## src/rtl/timer_run_ctrl.sv

```systemverilog
`default_nettype none
// ============================================================================
//  Module   : timer_run_ctrl
//  Purpose  : Multi-channel run controller. Each channel debounces an
//             active-low start/stop button into a release-triggered toggle
//             that drives an IDLE/RUN/PAUSE/DONE run machine.
//  Revision : 1.0  initial release
// ============================================================================
module timer_run_ctrl #(
   parameter int NUM_CH          = 2,
   parameter int DEBOUNCE_CYCLES = 4,
   parameter int AUTO_RESTART    = 0
) (
   input  logic              clk,
   input  logic              rst,
   input  logic [NUM_CH-1:0] resetter,
   input  logic [NUM_CH-1:0] start_stop_n,
   input  logic [NUM_CH-1:0] stop_condition,
   output logic [NUM_CH-1:0] active,
   output logic [NUM_CH-1:0] paused,
   output logic [NUM_CH-1:0] done,
   output logic [NUM_CH-1:0] done_pulse
);

   localparam int                 c_cnt_w   = $clog2(DEBOUNCE_CYCLES + 1);
   localparam logic [c_cnt_w-1:0] c_deb_max = c_cnt_w'(DEBOUNCE_CYCLES);

   typedef enum logic [1:0] {
      ST_IDLE  = 2'b00,
      ST_RUN   = 2'b01,
      ST_PAUSE = 2'b10,
      ST_DONE  = 2'b11
   } state_t;

   for (genvar gi = 0; gi < NUM_CH; gi++) begin : g_ch
      logic               r_s1;
      logic               r_s2;
      logic [c_cnt_w-1:0] r_cnt;
      logic               w_armed;
      logic               w_toggle;
      state_t             r_state;
      state_t             w_next;
      logic               r_active;
      logic               r_paused;
      logic               r_done;
      logic               r_done_pulse;

      // Two-flop synchroniser; resets to the released level so no press is seen
      always_ff @(posedge clk or posedge rst) begin
         if (rst) begin
            r_s1 <= 1'b1;
            r_s2 <= 1'b1;
         end else begin
            r_s1 <= start_stop_n[gi];
            r_s2 <= r_s1;
         end
      end

      // Count consecutive low samples, saturating; a clear discards a press in progress
      always_ff @(posedge clk or posedge rst) begin
         if (rst) begin
            r_cnt <= '0;
         end else if (resetter[gi] || r_s2) begin
            r_cnt <= '0;
         end else if (r_cnt != c_deb_max) begin
            r_cnt <= r_cnt + c_cnt_w'(1);
         end
      end

      // Toggle fires for one cycle when an armed press is released
      assign w_armed  = (r_cnt == c_deb_max);
      assign w_toggle = r_s2 & w_armed;

      // Next-state: clear, then terminal count, then toggle, then auto restart
      always_comb begin
         w_next = r_state;
         if (resetter[gi]) begin
            w_next = ST_IDLE;
         end else begin
            case (r_state)
               ST_IDLE: begin
                  if (w_toggle && !stop_condition[gi]) w_next = ST_RUN;
               end
               ST_RUN: begin
                  if (stop_condition[gi])  w_next = ST_DONE;
                  else if (w_toggle)       w_next = ST_PAUSE;
               end
               ST_PAUSE: begin
                  if (w_toggle && !stop_condition[gi]) w_next = ST_RUN;
               end
               ST_DONE: begin
                  if (w_toggle)
                     w_next = ST_IDLE;
                  else if ((AUTO_RESTART != 0) && !stop_condition[gi])
                     w_next = ST_RUN;
               end
               default: w_next = ST_IDLE;
            endcase
         end
      end

      // State register with outputs decoded from the next state so they align with it
      always_ff @(posedge clk or posedge rst) begin
         if (rst) begin
            r_state      <= ST_IDLE;
            r_active     <= 1'b0;
            r_paused     <= 1'b0;
            r_done       <= 1'b0;
            r_done_pulse <= 1'b0;
         end else begin
            r_state      <= w_next;
            r_active     <= (w_next == ST_RUN);
            r_paused     <= (w_next == ST_PAUSE);
            r_done       <= (w_next == ST_DONE);
            r_done_pulse <= (w_next == ST_DONE) && (r_state != ST_DONE);
         end
      end

      assign active[gi]     = r_active;
      assign paused[gi]     = r_paused;
      assign done[gi]       = r_done;
      assign done_pulse[gi] = r_done_pulse;
   end

endmodule
`default_nettype wire

```

## config.mk

```make
export PLATFORM = ihp-sg13g2
export DESIGN_NAME = timer_run_ctrl
export DESIGN_NICKNAME = d
export VERILOG_FILES = /design/src/rtl/timer_run_ctrl.sv
export SDC_FILE = /design/constraint.sdc
export NUM_CORES = 1
export LEC_CHECK = 0
export BUFFER_PORTS_ARGS = -buffer_cell sg13g2_buf_2
export CORE_UTILIZATION = 35
export CTS_CLUSTER_SIZE = 5
export DETAILED_ROUTE_END_ITERATION = 8
export PLACE_DENSITY = 0.67
export SETUP_SLACK_MARGIN = 0.1
export SYNTH_ARGS = -nofsm -noshare
export SYNTH_HDL_FRONTEND = slang
export SYNTH_SLANG_ARGS = --single-unit
```

## constraint.sdc

```tcl
create_clock -name clk -period 0.8 [get_ports clk]
set_input_delay 0.04 -clock clk [delete_from_list [all_inputs] [get_ports clk]]
set_output_delay 0.04 -clock clk [all_outputs]
set_load 0.01 [all_outputs]
```

==> impl_metrics.toml, run 1 <==
[detailed_routing]
num_vias = 790
dr.pass1.iters = 4
via_per_inst = 5.56
drt-initial-drc-count = 15
ant_nets = 0
post_drt_wl_per_cell_um = 19.8
drt_wl_total_um = 2810
drc = 0

[clock_tree]
cts_sinks = 22
clock_latency_ps = 180
path_clk_slew_ps = 40
htreeDepth = 2
clockBufferDepth = 2
clockRootBuffer = "buf_4"
cts_buffers = 5
cts_tree = "done"

[global_route]
gr-total-overflow = 0
grt_pass1_wl_um = 4680
grt_pass1_vias = 826
grt_max_degree = 9
antenna_found_initial = 0
gr-usage-all-layers_pct = 3.41

[logic_synthesis]
yosysSeqAreaShare_pct = 56.1
ys_warn_count = 1
netlist_area_mm2 = 0.00192
ys_ff_latch = 22
synth_cells = 110
syn_area_per_cell_um2 = 17.5
syn_nets = 118
ys_types = 27

[timing]
fin_tns_setup_ps = 0
fin_crit_sh_pct = 91.9
hold_violations = 0
fin_skew_ps = 3.11
drv_fanout = 0
achievable-frequency_mhz = 1360
worstMarginPinSlew_ps = 130
rsz0062_at_grt = "yes"
setup_violations = 0
maxSlewHeadroom_pct = 94.8
maxSlewViolCount = 0
period_needed_ps = 735

[power_and_ir_drop]
power_density_mw_per_mm2 = 891
p_leak_nw = 195
peakVddDrop_uv = 5230

[worst_setup_path]
crit_chain = "nand2b_1 > nor4_1 > or3_1"
required_ps = 870
crit_path_start = "g_ch[1].r_cnt[1]"
cpPeakStageDelay_ps = 210
endpoint_kind = "flip-flop"
criticalPathCategory = "reg2reg"
cp_max_fo = 4
cpMaxStageDelayCell = "dfrbpq_2"
r2r_start = "g_ch[1].r_cnt[1]"
worstPathArrival_ps = 800
critPathLaunchType = "flip-flop"

[min_path]
hold_start = "stop_condition[1]"
hp-class = "in2reg"

[run_status]
status = "complete, no violations"

[final_layout]
fill_cells = 326
layout-drive-gt1-share_pct = 31.7
multi_input_area_um2 = 775
synthToLayoutAreaGrowth_pct = 20.6
n_antenna_cell = 0
final_common_cell = "buf_2"
final_cell_mix = "18 x buf_2, 13 x dfrbpq_1, 12 x buf_1"
fin_nets = 150
seq_area_mm2 = 0.00109
fin_area_mm2 = 0.00232

[floorplan]
tap_cells = 0
die_area_mm2 = 0.0119
die_x_um = 109
start_util_pct = 36.4
io_pins = 16
rows = 19
fp.dieH_um = 109
coreArea_mm2 = 0.00527

[placement]
gp_congestion = 0.469
dp_hpwl_um = 2040
place_area_mm2 = 0.00205
port_buffers = 15

[flow_run]
maxCapViolCount = 0
[area by class of cell]
| class | count | area share (%) |
|---|---|---|
| Clock inverter | 2 | 0.470 |
| Clock buffer | 5 | 3.13 |
| Inverter | 8 | 1.88 |
| Timing Repair Buffer | 34 | 13.9 |
| Sequential cell | 22 | 47.2 |
| Multi-Input combinational cell | 71 | 33.4 |
[Yosys cell counts, drive strengths merged]
library cell / number / share of area [%]
mux2: 2 / 1.9
dfrbpq: 22 / 56
and2: 1 / 0.47
nand2b: 8 / 3.8
or2: 3 / 1.4
a21oi: 4 / 1.9
nand3b: 2 / 1.3
a221oi: 1 / 0.76
nor2: 10 / 4.0
a21o: 3 / 2.0
xor2: 2 / 1.5
and3: 1 / 0.66
xnor2: 3 / 2.3
nor3: 6 / 2.8
o21ai: 2 / 0.94
buf: 9 / 3.8
nor4: 5 / 3.4
nand4: 2 / 1.1
or3: 1 / 0.66
nor2b: 6 / 3.2
nand2: 5 / 1.9
nand3: 4 / 1.9
inv: 8 / 2.3
[flip-flops by register name (all words and copies together), names as in the netlist]
name	cells
g_ch.r_state	4
g_ch.r_active	2
g_ch.r_s2	2
g_ch.r_cnt	6
g_ch.r_paused	2
g_ch.r_done_pulse	2
g_ch.r_s1	2
g_ch.r_done	2
[critical path: cells and delay by family (launching register included)]
family	cells	cell delay, ps
flip-flops	1	210
AND/OR/NAND/NOR	3	420
[timing repair]
action / CTS / global route
endpoints found under the hold margin: 2 / 0
hold buffers: 2 / 0
cloned: 0 / 0
setup buffers: 8 / 2
gates resized for setup: 10 / 10
endpoints found under the setup margin: 9 / 12
pin swaps: 2 / 2
[path summary, 6_finish.rpt]
kind	endpoint	slack, ps	depth (start not counted)
setup / recovery	g_ch[1].r_state[1]	70	3
hold / removal	g_ch[1].r_done_pulse	60	3
setup reg to reg	g_ch[1].r_state[1]	70	3
hold reg to reg	g_ch[0].r_s2	200	0
max in group asynchronous	g_ch[1].r_paused	440	4
min in group asynchronous	g_ch[1].r_s1	100	2
[routing by layer]
| metal | vias to the layer above | global-route usage, % | routed length, um |
|---|---|---|---|
| Metal4 | 0 | 0 | 24 |
| Metal2 | 342 | 9.32 | 1650 |
| Metal3 | 4 | 4.90 | 1140 |
| Metal1 | 444 | - | - |
| Metal5 | - | 0 | 0 |
[power by group]
group	switching (mW)	internal (mW)	total, mW
Clock	0.217	0.237	0.455
Sequential	0.0110	1.50	1.51
Combinational	0.0516	0.0447	0.0963
[kinds of logic (layout without fill, tap and decap cells)]
family | count (synthesis) | in the layout | synth area share [%]
AOI/OAI and AO/OA | 10 | 10 | 5.57
xor gates and xnor gates | 5 | 5 | 3.78
buffers and inverters | 17 | 49 | 6.04
DFF | 22 | 22 | 56.1
muxes | 2 | 2 | 1.89
and+or+nand+nor | 54 | 54 | 26.6
[per-stage QoR]
stage / util [%] / setup slack (ps) / power [mW] / cells / hold WS, ps
after global routing: 43.9 / 0.705 / 2.13 / 142 / 72.0
after floorplan: - / 92.5 / 1.57 / 110 / 90.8
after global placement: 38.9 / 57.2 / 1.61 / 123 / 149
final: 43.9 / 65.2 / 2.07 / 142 / 64.4
after CTS: 42.8 / 65.4 / 2.07 / 140 / 64.5
after detailed placement: 38.9 / 45.2 / 1.61 / 123 / 149
Note: power is estimated with default switching activity, not from simulation.
==> run 2, diff against run 1 <==
--- a/config.mk
+++ b/config.mk
@@ -9,7 +9,7 @@
 export CORE_UTILIZATION = 35
 export CTS_CLUSTER_SIZE = 5
 export DETAILED_ROUTE_END_ITERATION = 8
-export PLACE_DENSITY = 0.67
+export PLACE_DENSITY = 0.65
 export SETUP_SLACK_MARGIN = 0.1
 export SYNTH_ARGS = -nofsm -noshare
 export SYNTH_HDL_FRONTEND = slang
==> constraint.sdc (replaced) <==
create_clock -name clk -period 0.9 [get_ports clk]
set_input_delay 0.045 -clock clk [delete_from_list [all_inputs] [get_ports clk]]
set_output_delay 0.045 -clock clk [all_outputs]
set_load 0.01 [all_outputs]
==> run 2 against run 1 <==
Net effect: first-iteration DRC count increased by 130%; clock-buffer cell count unchanged; global-route usage decreased by 0.30 points; non-clock buffer count decreased by 8; cell area decreased by 5.6%; sequential cell count unchanged; combinational power decreased by 25%; cell count decreased by 5.6%; clock skew increased by 0.76 ps.
==> impl_metrics.toml, run 2 (same netlist as run 1, synthesis figures left out) <==
[run_status]
status = "complete, no violations"

[floorplan]
die_area_mm2 = 0.0119
start_util_pct = 36.4
fp.dieH_um = 109
die_x_um = 109
rows = 19
io_pins = 16
coreArea_mm2 = 0.00527
tap_cells = 0

[timing]
rsz0062_at_grt = "yes"
setup_slack_ps = 125
fin_skew_ps = 3.87
drv_fanout = 0
achievable-frequency_mhz = 1290
worstMarginPinSlew_ps = 167
fin_crit_sh_pct = 86.2
maxSlewHeadroom_pct = 93.3
maxSlewViolCount = 0
setup_violations = 0
period_needed_ps = 775
hold_violations = 0
fin_tns_setup_ps = 0

[global_route]
gr-usage-all-layers_pct = 3.11
grt_pass1_wl_um = 4210
grt_max_degree = 9
grt_pass1_vias = 785
gr-total-overflow = 0
antenna_found_initial = 0

[final_layout]
final_core_util_pct = 41.5
largest_reg_flops = 6
largest_registers = "g_ch.r_cnt x6, g_ch.r_state x4"
n_antenna_cell = 0
final_cell_mix = "20 x dfrbpq_1, 16 x buf_2, 10 x inv_1"
largest_register = "g_ch.r_cnt"
synthToLayoutAreaGrowth_pct = 13.8
fin_nets = 142
layout-drive-gt1-share_pct = 22.4
final_common_cell = "dfrbpq_1"
final_cells = 134

[worst_setup_path]
r2r_start = "g_ch[1].r_cnt[0]"
cpMaxStageDelayCell = "dfrbpq_1"
cpPeakStageDelay_ps = 230
cpLargestDelayFamily = "simple AND/OR/NAND/NOR gates"
worstPathArrival_ps = 840
cp_num_buf_inv = 0
endpoint_kind = "flip-flop"
crit_path_start = "g_ch[1].r_cnt[0]"
reg2reg_setup_slack_ps = 120
critPathLaunchType = "flip-flop"
criticalPathCategory = "reg2reg"
cp_max_fo = 5
crit_chain = "or2_1 > nor4_1 > a21o_1"
required_ps = 970

[detailed_routing]
wl_metal4_um = 14
drt_wl_total_um = 2600
drt-initial-drc-count = 35
num_vias = 747
via_per_inst = 5.57
drc = 0
route.layer.metal2.wl_um = 1500
wl_metal3_um = 1080
post_drt_wl_per_cell_um = 19.4
ant_nets = 0
dr.pass1.iters = 2

[clock_tree]
clock_latency_ps = 180
htreeDepth = 2
path_clk_slew_ps = 40
cts_tree = "done"
cts_buffers = 5
clockRootBuffer = "buf_4"
clockBufferDepth = 2
cts_sinks = 22

[placement]
port_buffers = 15
gp_congestion = 0.468
dp_hpwl_um = 1980
place_ws_ps = 99.6
dp.cells = 121

[flow_run]
maxCapViolCount = 0

[min_path]
hold_start = "stop_condition[1]"
hp-class = "in2reg"

[power_and_ir_drop]
p_leak_nw = 201
peakVddDrop_uv = 3130
power_density_mw_per_mm2 = 833
[run 2: where the power goes]
group	internal, mW	switching [mW]
Sequential	1.33	0.0109
Clock	0.211	0.195
Combinational	0.0322	0.0404
Total	1.58	0.247
[run 2: what timing repair did]
item | CTS | global route
hold buffers | 2 | 0
pin swaps | 0 | 2
hold endpoints to repair | 2 | 0
setup buffers | 0 | 4
endpoints found under the setup margin | 1 | 4
resized for setup | 1 | 4
[run 2: worst paths after layout]
| path | cells past startpoint | endpoint |
|---|---|---|
| max in group asynchronous | 3 | g_ch[1].r_active |
| hold / removal | 3 | g_ch[1].r_done_pulse |
| setup / recovery | 3 | g_ch[1].r_state[0] |
| min in group asynchronous | 2 | g_ch[0].r_s1 |
| hold reg to reg | 0 | g_ch[1].r_s2 |
| setup reg to reg | 3 | g_ch[1].r_state[0] |
[run 2: per-stage QoR]
step	hold WS, ps	area (um2)	total power [mW]
2_1_floorplan	95.8	1920	1.40
3_3_place_gp	155	2020	1.42
3_5_place_dp	154	2020	1.42
4_1_cts	68.7	2140	1.84
5_1_grt	69.6	2190	1.89
6_report	74.4	2190	1.82
[run 2: routing by layer]
| layer | part of all wire [%] | vias up | GRT usage [%] |
|---|---|---|---|
| Metal1 | - | 427 | - |
| Metal2 | 58 | 318 | 8.28 |
| Metal3 | 42 | 2 | 4.63 |
| Metal4 | 0.54 | 0 | 0 |
| Metal5 | 0 | - | 0 |
[run 2: cell type report]
cell class                 instances  area, um2
fill                             331       3090
timing repair buffer              26        236
clock inverter                     2       10.9
sequential                        22       1080
inverter                           8       43.5
clock buffer                       5       72.6
multi-input combinational         71        742
[run 2: worst reg2reg max path, delay by kind of cell (launching register included)]
family / cells / stage delay [ps]
AO/OA/AOI/OAI: 1 / 110
flip-flops: 1 / 230
AND/OR/NAND/NOR: 2 / 320
==> run 3, diff against run 2 <==
--- a/config.mk
+++ b/config.mk
@@ -6,6 +6,7 @@
 export NUM_CORES = 1
 export LEC_CHECK = 0
 export BUFFER_PORTS_ARGS = -buffer_cell sg13g2_buf_2
+export CORE_MARGIN = 24
 export CORE_UTILIZATION = 35
 export CTS_CLUSTER_SIZE = 5
 export DETAILED_ROUTE_END_ITERATION = 8
==> run 3 against run 2 <==
Net effect: fmax shrank 1.1%; critical path type unchanged; sequential cell count is the same; first-iteration DRC count grew 46%; cell area grew 0.17%; core utilization grew 2.1 points.
==> impl_metrics.toml, run 3 (same netlist as run 1, synthesis figures left out) <==
[run_status]
status = "complete, no violations"

[floorplan]
coreArea_mm2 = 0.00503
io_pins = 16
start_util_pct = 38.2
die_x_um = 122
tap_cells = 0
die_area_mm2 = 0.0149
rows = 18
fp.dieH_um = 122

[detailed_routing]
top_layer = "Metal4"
drc = 0
wl_metal4_um = 138
drt-initial-drc-count = 51
drt_wl_total_um = 2890
wl_metal3_um = 1190
dr.pass1.iters = 4
via_per_inst = 5.97
num_vias = 800
ant_nets = 0
post_drt_wl_per_cell_um = 21.5
route.layer.metal2.wl_um = 1550

[flow_run]
maxCapViolCount = 0

[power_and_ir_drop]
p_leak_nw = 189
peakVddDrop_uv = 3490
finalPower_mw = 1.83
power_density_mw_per_mm2 = 835

[timing]
drv_fanout = 0
achievable-frequency_mhz = 1280
fin_crit_sh_pct = 87.1
fin_skew_ps = 3.04
period_needed_ps = 784
worstMarginPinSlew_ps = 207
hold_violations = 0
maxSlewHeadroom_pct = 91.7
rsz0062_at_grt = "yes"
setup_violations = 0
fin_tns_setup_ps = 0
maxSlewViolCount = 0

[worst_setup_path]
worstPathArrival_ps = 860
crit_path_start = "g_ch[0].r_cnt[1]"
critPathLaunchType = "flip-flop"
required_ps = 980
cp_max_fo = 3
r2r_start = "g_ch[0].r_cnt[1]"
criticalPathCategory = "reg2reg"
reg2reg_depth = 3
endpoint_kind = "flip-flop"

[clock_tree]
clockRootBuffer = "buf_4"
htreeDepth = 2
cts_tree = "done"
path_clk_slew_ps = 40
cts_buffers = 5
clockBufferDepth = 2
clock_latency_ps = 190
cts_sinks = 22

[final_layout]
final_core_util_pct = 43.5
final_common_cell = "dfrbpq_1"
largest_register = "g_ch.r_cnt"
synthToLayoutAreaGrowth_pct = 14.0
largest_registers = "g_ch.r_cnt x6, g_ch.r_state x4"
fin_area_mm2 = 0.00219
n_antenna_cell = 0
final_cell_mix = "20 x dfrbpq_1, 15 x buf_2, 10 x inv_1"
final_cells = 134
fin_nets = 142
layout-drive-gt1-share_pct = 21.6
largest_reg_flops = 6
fill_cells = 297

[global_route]
gr-usage-all-layers_pct = 2.73
grt_pass1_vias = 779
grt_pass1_wl_um = 4370
gr-total-overflow = 0
grt_max_degree = 9
antenna_found_initial = 0

[min_path]
hp-class = "in2reg"
hold_depth = 3
hold_start = "stop_condition[1]"

[placement]
gp_congestion = 0.456
place_area_mm2 = 0.00202
dp_hpwl_um = 2120
port_buffers = 15
dp.cells = 121
[run 3: cell types whose count changed in the layout (fill, tap and decap cells not counted)]
cell,change
buf_1,+1
buf_2,-1
nand2b_1,+1
nand2b_2,-1
nor4_1,-1
nor4_2,+1
[run 3: layout make-up]
type / count / area (um2) / share of cell area (%)
Clock inverter: 2 / 10.9 / 0.497
Multi-Input combinational cell: 71 / 748 / 34.1
Clock buffer: 5 / 72.6 / 3.31
Timing Repair Buffer: 26 / 234 / 10.7
Sequential cell: 22 / 1080 / 49.4
Inverter: 8 / 43.5 / 1.99
[run 3: path summary, 6_finish.rpt]
kind                                         to  slack [ps]
min reg2reg                        g_ch[1].r_s2         200
min                        g_ch[1].r_done_pulse          60
min in group asynchronous    g_ch[1].r_state[0]         120
max                            g_ch[0].r_paused         120
max reg2reg                    g_ch[0].r_paused         120
max in group asynchronous      g_ch[0].r_active         550
[run 3: per-layer routing]
layer / up-vias / GRT usage (%)
Metal5: - / 0
Metal4: 0 / 0
Metal3: 30 / 4.15
Metal2: 345 / 7.11
Metal1: 425 / -
[run 3: repair_timing]
item,CTS,global route
setup endpoints to repair,0,7
gates resized for setup,0,5
setup buffers,0,4
hold buffers,2,0
hold endpoints to repair,2,0
[run 3: worst max-delay path: stages, from the launching register on]
cell and delay (ps):
dfrbpq_2 190, nand2b_2 120, nor4_2 170, mux2_1 190
[run 3: power breakdown]
part / switching (mW) / internal [mW] / total [mW]
clock network: 0.199 / 0.211 / 0.410
logic: 0.0417 / 0.0321 / 0.0739
registers: 0.0116 / 1.33 / 1.34
total: 0.252 / 1.58 / 1.83
[run 3: through the flow]
stage	setup slack (ps)	hold WS [ps]
6_report	116	61.0
5_1_grt	84.6	59.3
4_1_cts	127	49.3
3_5_place_dp	144	155
3_3_place_gp	159	154
2_1_floorplan	192	95.8
